File: config.mk
export PLATFORM = asap7
export DESIGN_NAME = pipeline_hazard_ctrl
export DESIGN_NICKNAME = d
export VERILOG_FILES = /design/src/rtl/pipeline_hazard_ctrl.sv
export SDC_FILE = /design/constraint.sdc
export NUM_CORES = 1
export LEC_CHECK = 0
export BUFFER_PORTS_ARGS = -buffer_cell BUFx2_ASAP7_75t_R
export CORE_UTILIZATION = 40
export CORNER = BC
export CTS_BUF_LIST = BUFx2_ASAP7_75t_R BUFx4_ASAP7_75t_R BUFx8_ASAP7_75t_R
export DETAILED_ROUTE_END_ITERATION = 6
export REMOVE_ABC_BUFFERS = 1
export SYNTH_ARGS = -nofsm -noshare
export SYNTH_HDL_FRONTEND = slang
export SYNTH_SLANG_ARGS = --single-unit
File: constraint.sdc
# times in ps, capacitances in fF
create_clock -name clk -period 620 [get_ports clk]
set_input_delay 31 -clock clk [delete_from_list [all_inputs] [get_ports clk]]
set_output_delay 31 -clock clk [all_outputs]
set_load 10 [all_outputs]
File: src/rtl/pipeline_hazard_ctrl.sv
// Stall/flush controller for the 5-stage pipeline: thermometer stall vector, branch flush, multi-cycle EX tracking.
// Outputs are combinational from registered FSM state and current inputs; stall/flush performance counters are registered.
module pipeline_hazard_ctrl #(
    parameter int MULTI_CYCLES = 4,
    parameter int CNT_W        = 8
) (
    input  logic        clk,
    input  logic        reset,
    input  logic [4:0]  id_rs1,
    input  logic [4:0]  id_rs2,
    input  logic        id_uses_rs1,
    input  logic        id_uses_rs2,
    input  logic [4:0]  ex_rd,
    input  logic        ex_is_load,
    input  logic        ex_multi_start,
    input  logic        ex_br_taken,
    input  logic        mem_req,
    input  logic        mem_ready,
    output logic [4:0]  stall,
    output logic        br,
    output logic        ex_done,
    output logic        state,
    output logic [31:0] stall_cycles,
    output logic [15:0] flush_count
);

    typedef enum logic {RUN = 1'b0, MULTI = 1'b1} state_t;

    localparam logic [4:0] STALL_NONE = 5'b00000;
    localparam logic [4:0] STALL_LU   = 5'b00011;
    localparam logic [4:0] STALL_EX   = 5'b00111;
    localparam logic [4:0] STALL_MEM  = 5'b01111;

    state_t           state_q, state_d;
    logic [CNT_W-1:0] cnt_q, cnt_d;
    logic             memw;
    logic             load_use;

    assign memw = mem_req & ~mem_ready;

    assign load_use = ex_is_load && (ex_rd != 5'd0) &&
                      ((id_uses_rs1 && (id_rs1 == ex_rd)) ||
                       (id_uses_rs2 && (id_rs2 == ex_rd)));

    always_comb begin
        state_d = state_q;
        cnt_d   = cnt_q;
        stall   = STALL_NONE;
        br      = 1'b0;
        ex_done = 1'b0;

        // The counter keeps running under memw: the EX unit computes regardless of the freeze.
        if (state_q == MULTI && cnt_q != '0)
            cnt_d = cnt_q - 1'b1;

        if (memw) begin
            stall = STALL_MEM;
        end else if (state_q == MULTI) begin
            if (cnt_q != '0) begin
                stall = STALL_EX;
            end else begin
                ex_done = 1'b1;
                state_d = RUN;
                br      = ex_br_taken;
            end
        end else if (ex_multi_start) begin
            // A simultaneous taken branch is illegal; the multi-cycle op wins.
            stall   = STALL_EX;
            state_d = MULTI;
            cnt_d   = CNT_W'(MULTI_CYCLES - 2);
        end else if (ex_br_taken) begin
            br = 1'b1;
        end else if (load_use) begin
            stall = STALL_LU;
        end

        if (reset) begin
            stall   = STALL_NONE;
            br      = 1'b0;
            ex_done = 1'b0;
        end
    end

    always_ff @(posedge clk) begin
        if (reset) begin
            state_q      <= RUN;
            cnt_q        <= '0;
            stall_cycles <= '0;
            flush_count  <= '0;
        end else begin
            state_q <= state_d;
            cnt_q   <= cnt_d;
            if (stall[0])
                stall_cycles <= stall_cycles + 32'd1;
            if (br)
                flush_count <= flush_count + 16'd1;
        end
    end

    assign state = state_q;

endmodule
# [Word-level counts from Yosys, hierarchy flattened]
# Index checks and enable logic that the tools add are counted.
[op_classes] addsub=3 eq_ne=2 n_mux=24 bitwise_logic=2 n_reduce_logical=8
[ops] operator="$add A32 B1 Y32 const B" n=1
[ops] operator="$mux W8" n=4
[ops] operator="$add A16 B1 Y16 const B" n=1
[ops] operator="$mux W5" n=3
[ops] operator="$mux W1" n=13
[ops] operator="$eq A5 B5 Y1" n=2
[ops] operator="$reduce_bool A8 Y1" n=1
[ops] operator="$sub A8 B1 Y8 const B" n=1
[ops] operator="$mux W3" n=2
[ops] operator="$logic_and A1 B1 Y1" n=5
[ops] operator="$reduce_bool A5 Y1" n=1
[ops] operator="$mux W2" n=2
[ops] operator="$and A1 B1 Y1" n=1
[ops] operator="$logic_or A1 B1 Y1" n=1
[ops] operator="$not A1 Y1" n=1
[totals] reg_bits=57 inputBits=24 out_inout_bits=56 wordCells=43

# [Logic depth before layout (Yosys ltp)]
# Gate-level depths: netlist of run 1.
[depth] word_depth=10 ltp_mapped=9 ltp_nobuf=8

# [Worst setup path before layout of run 1]
# Ideal clock, no wire load.
[synth_timing] kind="reg2out" startpoint="register state_q (netlist: state)" endpoint="output stall[1]" arrival_time_ps=262.4 t_required_ps=589.0 path_slack_ps=326.6 path_stages_with_launch=9 path_buffers=2 cell_sequence="DFFHQNx1 > INVx1 > AND3x1 > AO21x1 > AO21x1 > BUFx2 > AND2x2 > INVx1 > BUFx2"
[synth_via] elab_chain_len=3
[synth_lines] element="start: declaration" line_no="34" text="state_t state_q, state_d;"
[synth_lines] element="start signal: assignment" line_no="91" text="state_q <= state_d;"
[synth_lines] element="$mux W5" line_no="58" text="end else if (state_q == MULTI) begin"
[synth_lines] element="$mux W5" line_no="56" text="if (memw) begin"
[synth_lines] element="$mux W5" line_no="77" text="if (reset) begin"
[synth_lines] element="end: declaration" line_no="19" text="output logic [4:0] stall,"
# No other way between the ends.

# [Worst setup path after layout of run 1]
[layout_timing] startpoint="register cnt_q[6]" endpoint="output stall[0]"
[layout_via] elab_chain_len=5
[layout_lines] element="start: declaration" line_no="35" text="logic [CNT_W-1:0] cnt_q, cnt_d;"
[layout_lines] element="start signal: assignment" line_no="92" text="cnt_q <= cnt_d;"
[layout_lines] element="$reduce_bool A8 Y1" line_no="59" text="if (cnt_q != '0) begin"
[layout_lines] element="$mux W3" line_no="59"
[layout_lines] element="$mux W5" line_no="58"
[layout_lines] element="$mux W5" line_no="56"
[layout_lines] element="$mux W5" line_no="77"
# No other way between the ends.

==> results of run 1 <==
-- report_power, final --
part / internal, mW / switching [mW]
Sequential: 0.145 / 0.00432
Combinational: 0.0258 / 0.0337
Clock: 0.0343 / 0.0502
Total: 0.205 / 0.0882
-- per-stage QoR --
| step | setup WS (ps) | util | instance area (um2) | power, mW | std cells |
|---|---|---|---|---|---|
| floorplan | 266.6 | - | 41.31 | 0.2024 | 323 |
| global placement | 331.5 | 0.4829 | 49.24 | 0.2141 | 476 |
| detailed placement | 325.1 | 0.4829 | 49.24 | 0.2141 | 476 |
| CTS | 273.2 | 0.4951 | 50.48 | 0.2946 | 492 |
| global route | 260.4 | 0.4951 | 50.48 | 0.3019 | 492 |
| finish | 275.2 | 0.4951 | 50.48 | 0.2930 | 492 |
-- worst reg2reg max path, stage delays in order (launching register included) --
cell and delay, ps:
DFFHQNx1 55, OR5x1 37, OR5x2 48, OR5x1 45, OR4x1 29, AO21x2 24, OR5x1 37, OAI21x1 7
-- sequential cells by signal (all words and copies together) (netlist names) --
register	flops
stall_cycles	32
flush_count	16
cnt_q	8
state	1
-- cells by family (layout without fill, tap and decap cells) --
family | Yosys count | in the layout
and+or+nand+nor | 116 | 116
AOI/OAI and AO/OA | 66 | 66
DFF | 57 | 57
other | 1 | 1
xor gates and xnor gates | 24 | 24
buffers and inverters | 71 | 154
-- worst max-delay path by stage --
stage | from | end | slack, ps | cells after the start
floorplan | reset | stall_cycles[1] | 267 | 7
global placement | cnt_q[6] | stall[0] | 331 | 7
detailed placement | cnt_q[6] | stall[0] | 325 | 7
CTS | cnt_q[6] | stall[0] | 273 | 7
global route | cnt_q[6] | stall[0] | 260 | 7
finish | cnt_q[6] | stall[0] | 275 | 7
-- routing by layer --
layer,vias to the layer above,wire (um)
M1,1277,-
M2,1579,312
M3,166,361
M4,61,69
M5,2,46
M6,0,2
M7,-,0
-- synth_stat cells --
master,number
AOI21x1,9
OR2x2,10
NOR2x1,3
OA211x2,12
BUFx6f,1
AND4x1,2
NOR3x1,2
NAND2x1,13
TIELOx1,1
AO21x1,13
OR3x2,1
OR5x1,9
INVx1,59
OR4x1,9
AND2x2,20
AO21x2,1
OAI21x1,21
OA21x2,7
AOI211x1,3
DFFHQNx1,57
XNOR2x2,23
BUFx2,11
OR5x2,1
OR3x1,21
AND5x1,2
AND3x1,23
XOR2x2,1
-- layout make-up --
type,instances,area [um2],share of cell area
multi-input combinational,206,22.06,0.4370
clock buffer,13,1.050,0.02080
tap,74,2.158,0.04275
inverter,59,2.581,0.05113
tie,1,0.04374,0.0008666
sequential,57,16.62,0.3293
timing repair buffer,79,5.774,0.1144
clock inverter,3,0.1895,0.003755
==> results.yml, run 1 <==
drt:
  ant_nets: 0
  wl_per_cell_um: 1.610
  dr.pass1.iters: 4
  vias: 3085
  routed_wl_um: 792
  drt_iter0_markers: 75
  viasPerCell: 6.270
  drc_errors: 0
global_route:
  use_m3: 0.1238
  grt_use_m2: 0.1425
  grt_pass1_vias: 3003
  grt_most_used_layer: "M2"
  grtUsagem4: 0.02925
  track_usage: 0.06641
  overflow: 0
  grt_pass1_wl_um: 1309
  grt_max_degree: 42
yosys:
  yosysSeqAreaShare: 0.3934
  synth_comb_area_leader: "simple AND/OR/NAND/NOR gates"
  yosys.area_share.simple: 0.2564
  yosysTopAreaCell: "DFFHQNx1"
  synth_compound_area_frac: 0.1746
  syn_inst: 335
  ys_top_cells_by_area: "DFFHQNx1 39%, XNOR2x2 8.7%, INVx1 6.1%"
  synth_warnings: 1
  synth_top_area_share: 0.3934
  ys_ff_latch: 57
  synth_area_um2: 42.25
  synth_xor_area_frac: 0.09110
  synthAdderAreaFrac: 0
  avgSynthCellArea_um2: 0.1261
  ys_types: 27
worst_setup_path:
  worstPathArrival_ps: 314
  rrSetupSlack_ps: 327
  crit_chain: "AND5x1 -> AND3x1 -> AO21x1 -> AO21x1 -> AND2x2 -> INVx1 -> BUFx2"
  ff2ff_path_depth: 7
  critical_path_class: "reg -> out"
  max_stage_delay_ps: 49
  cp_common_cell: "AO21x1"
  reg2reg_to: "stall_cycles[31]"
  cpMaxStageDelayCell: "AND2x2"
  worst-endpoint-required_ps: 589
  critical_path_buf_inv_count: 2
  end_kind: "output port"
  timing.rr.start: "stall_cycles[8]"
  cp_top_family: "simple AND/OR/NAND/NOR gates"
  startpoint_type: "flip-flop"
  worstPathMaxFanout: 23
run_status:
  outcome: "finished, final reports clean"
min_path:
  holdPathEnd: "stall_cycles[12]"
  min_path_cells: 2
  hold_start: "reset"
  hp-class: "in -> reg"
sta:
  rsz0062_at_grt: "false"
  tightest_slew_ps: 79.46
  min_period_ps: 344.8
  worst_hold_slack_ps: 13.37
  final_max_slew_viol_count: 0
  clock.fmax_mhz: 2901
  fin_tns_setup_ps: 0
  relSlewSlack: 0.7517
  setup_viol: 0
  period_share: 0.5561
  hold_viol_final: 0
  finClkSkew_ps: 3.807
layout:
  final_common_cell: "BUFx2"
  nets: 437
  final_cell_mix: "90 x BUFx2, 59 x INVx1, 57 x DFFHQNx1"
  drive_gt1_frac: 0.4091
  num_antenna_cells: 0
  syn2layout_area_growth_pct: 19.46
  fillers: 563
cts:
  htreeDepth: 3
  numClockSinks: 57
  cts-buffers-inserted: 9
  cts_root_buffer: "BUFx2"
  cts_tree: "built"
  cts.repair.resized: 0
  clk_pin_slew_ps: 21
  insertion_delay_ps: 44
  post-cts-setup-buffer-count: 0
  cts_hold_buf: 0
  cts_buffer_depth: 2
pwr:
  ir_worst_vdd_mv: 1.433
  powerDensity_nw_per_um2: 5804
  leakage_nw: 31.70
place:
  dpl.hpwl_um: 616.1
  portBuffers: 78
  place_congestion: 0.5385
floorplanning:
  pin_count: 80
  dieWidth_um: 12.28
  die_area_um2: 150.7
  initial_core_util: 0.4144
  die_y_um: 12.28
  core.rowCount: 37
  core_area_um2: 102.0
run:
  drv_cap: 0
Note: power is estimated with default switching activity, not from simulation.
==> inputs of run 2 (changes only) <==
==> constraint.sdc (replaced) <==
# times in ps, capacitances in fF
create_clock -name clk -period 350 [get_ports clk]
set_input_delay 17.5 -clock clk [delete_from_list [all_inputs] [get_ports clk]]
set_output_delay 17.5 -clock clk [all_outputs]
set_load 10 [all_outputs]
==> run 2 against run 1 <==
  * Clock power grew 100%
  * Routed wire length grew 1.3%
  * Sequential share of layout area shrank 0.29 points
  * Cell area grew 0.90%
  * Power grew 85%
  * Via count grew 0.19%
  * Utilization grew 0.44 points
  * Sequential cell count is the same
==> results.yml, run 2 (synthesis gave the netlist of run 1 again) <==
place:
  place_congestion: 0.5235
  dpl.hpwl_um: 620
  dp_cells: 477
  postPlaceCellArea_um2: 49.32
  portBuffers: 78
global_route:
  grt_pass1_wl_um: 1351
  track_usage: 0.06806
  grt_pass1_vias: 3115
  grt_max_degree: 42
  overflow: 0
layout:
  final_cell_mix: "91 x BUFx2, 59 x INVx1, 57 x DFFHQNx1"
  seqCellArea_um2: 16.62
  fin_area_um2: 50.93
  top_regs: "stall_cycles x32, flush_count x16, cnt_q x8"
  largest_reg_flops: 32
  regMostFlops: "stall_cycles"
  fillers: 602
  syn2layout_area_growth_pct: 20.53
  layout.cells.non_filler: 495
  nets: 440
  multi_input_area_um2: 22.06
  num_antenna_cells: 0
  drive_gt1_frac: 0.4133
  final_common_cell: "BUFx2"
cts:
  clk_pin_slew_ps: 20
  cts_root_buffer: "BUFx2"
  insertion_delay_ps: 44
  numClockSinks: 57
  cts_tree: "built"
  cts-buffers-inserted: 9
  cts_buffer_depth: 2
  htreeDepth: 3
  cts.repair.resized: 0
worst_setup_path:
  crit_chain: "OR5x1 -> OR5x2 -> OR5x1 -> OR4x1 -> AO21x2 -> OR5x1 -> OAI21x1"
  worstPathMaxFanout: 7
  max_stage_delay_ps: 55
  cpMaxStageDelayCell: "DFFHQNx1"
  startpoint_type: "flip-flop"
  worstPathArrival_ps: 328
  cp_common_cell: "OR5x1"
  worst-endpoint-required_ps: 384
  critical_path_class: "reg -> reg"
  end_kind: "flip-flop"
run:
  drv_cap: 0
floorplanning:
  pin_count: 80
  die_y_um: 12.28
  core_area_um2: 102.0
  core.rowCount: 37
  initial_core_util: 0.4144
  die_area_um2: 150.7
  dieWidth_um: 12.28
sta:
  hold_viol_final: 0
  final_max_slew_viol_count: 0
  rsz0062_at_grt: "false"
  finClkSkew_ps: 3.255
  worst_hold_slack_ps: 7.485
  relSlewSlack: 0.7379
  period_share: 0.8400
  clock.fmax_mhz: 3402
  tightest_slew_ps: 83.86
  fin_tns_setup_ps: 0
  setup_viol: 0
  min_period_ps: 294.0
drt:
  wl_m4_um: 63
  routed_wl_um: 802
  vias: 3091
  wl_per_cell_um: 1.620
  viasPerCell: 6.244
  wl_m2_um: 332
  drt_iter0_markers: 81
  dr.pass1.iters: 3
  wl_m3_um: 358
  drc_errors: 0
  ant_nets: 0
run_status:
  outcome: "finished, final reports clean"
pwr:
  powerDensity_nw_per_um2: 10650
  power.total_uw: 542.2
  leakage_nw: 32.10
  ir_worst_vdd_mv: 2.644
min_path:
  hp-class: "in -> reg"
run 2: cell types whose count changed in the layout (fill, tap and decap cells not counted):
cell   previous run  this run
BUFx8             1         3
BUFx2            90        91
BUFx3             1         2
INVx2             2         1
run 2: metrics by stage:
stage / worst slack (ps) / utilization
detailed placement: 59.20 / 0.4838
global route: 49.37 / 0.4995
finish: 56.01 / 0.4995
floorplan: 0.9135 / -
CTS: 56.63 / 0.4988
global placement: 61.31 / 0.4838
run 2: layout make-up:
cell class	count	share of cell area
inverters	59	0.05067
tie cells	1	0.0008589
repair buffers	82	0.1180
clock inverters	2	0.002577
flip-flops and latches	57	0.3264
clock buffers	14	0.02605
multi-input cells	206	0.4332
well taps	74	0.04237
run 2: power breakdown:
group / internal (mW) / leakage, nW / switching (mW)
Clock: 0.0818 / 1.02 / 0.0899
Combinational: 0.0468 / 21.7 / 0.0600
Sequential: 0.256 / 9.38 / 0.00759
Total: 0.385 / 32.1 / 0.157
run 2: path summary, 6_finish.rpt:
path | start | endpoint | slack [ps] | depth (start not counted)
worst max register to register | stall_cycles[8] | stall_cycles[31] | 56 | 7
worst min register to register | cnt_q[7] | cnt_q[7] | 35 | 1
worst min-delay path | mem_ready | state | 7 | 4
worst max-delay path | stall_cycles[8] | stall_cycles[31] | 56 | 7
run 2: layer usage:
| layer | global-route usage | share of wire | vias to the layer above |
|---|---|---|---|
| M1 | - | - | 1283 |
| M7 | 0 | 0 | - |
| M2 | 0.1478 | 0.41 | 1614 |
| M5 | 0.03518 | 0.060 | 0 |
| M6 | 0 | 0 | 0 |
| M4 | 0.02526 | 0.079 | 58 |
| M3 | 0.1275 | 0.45 | 136 |
run 2: critical path: cells and delay by family (launching register included):
kind / cells / cell delay [ps]
AOI/OAI and AO/OA: 2 / 31
and+or+nand+nor: 5 / 195
DFF: 1 / 55
run 2: timing repair:
| action | 4_1_cts | 5_1_grt |
|---|---|---|
| setup buffers | 0 | 0 |
| hold buffers | 1 | 1 |
| endpoints found under the hold margin | 4 | 1 |
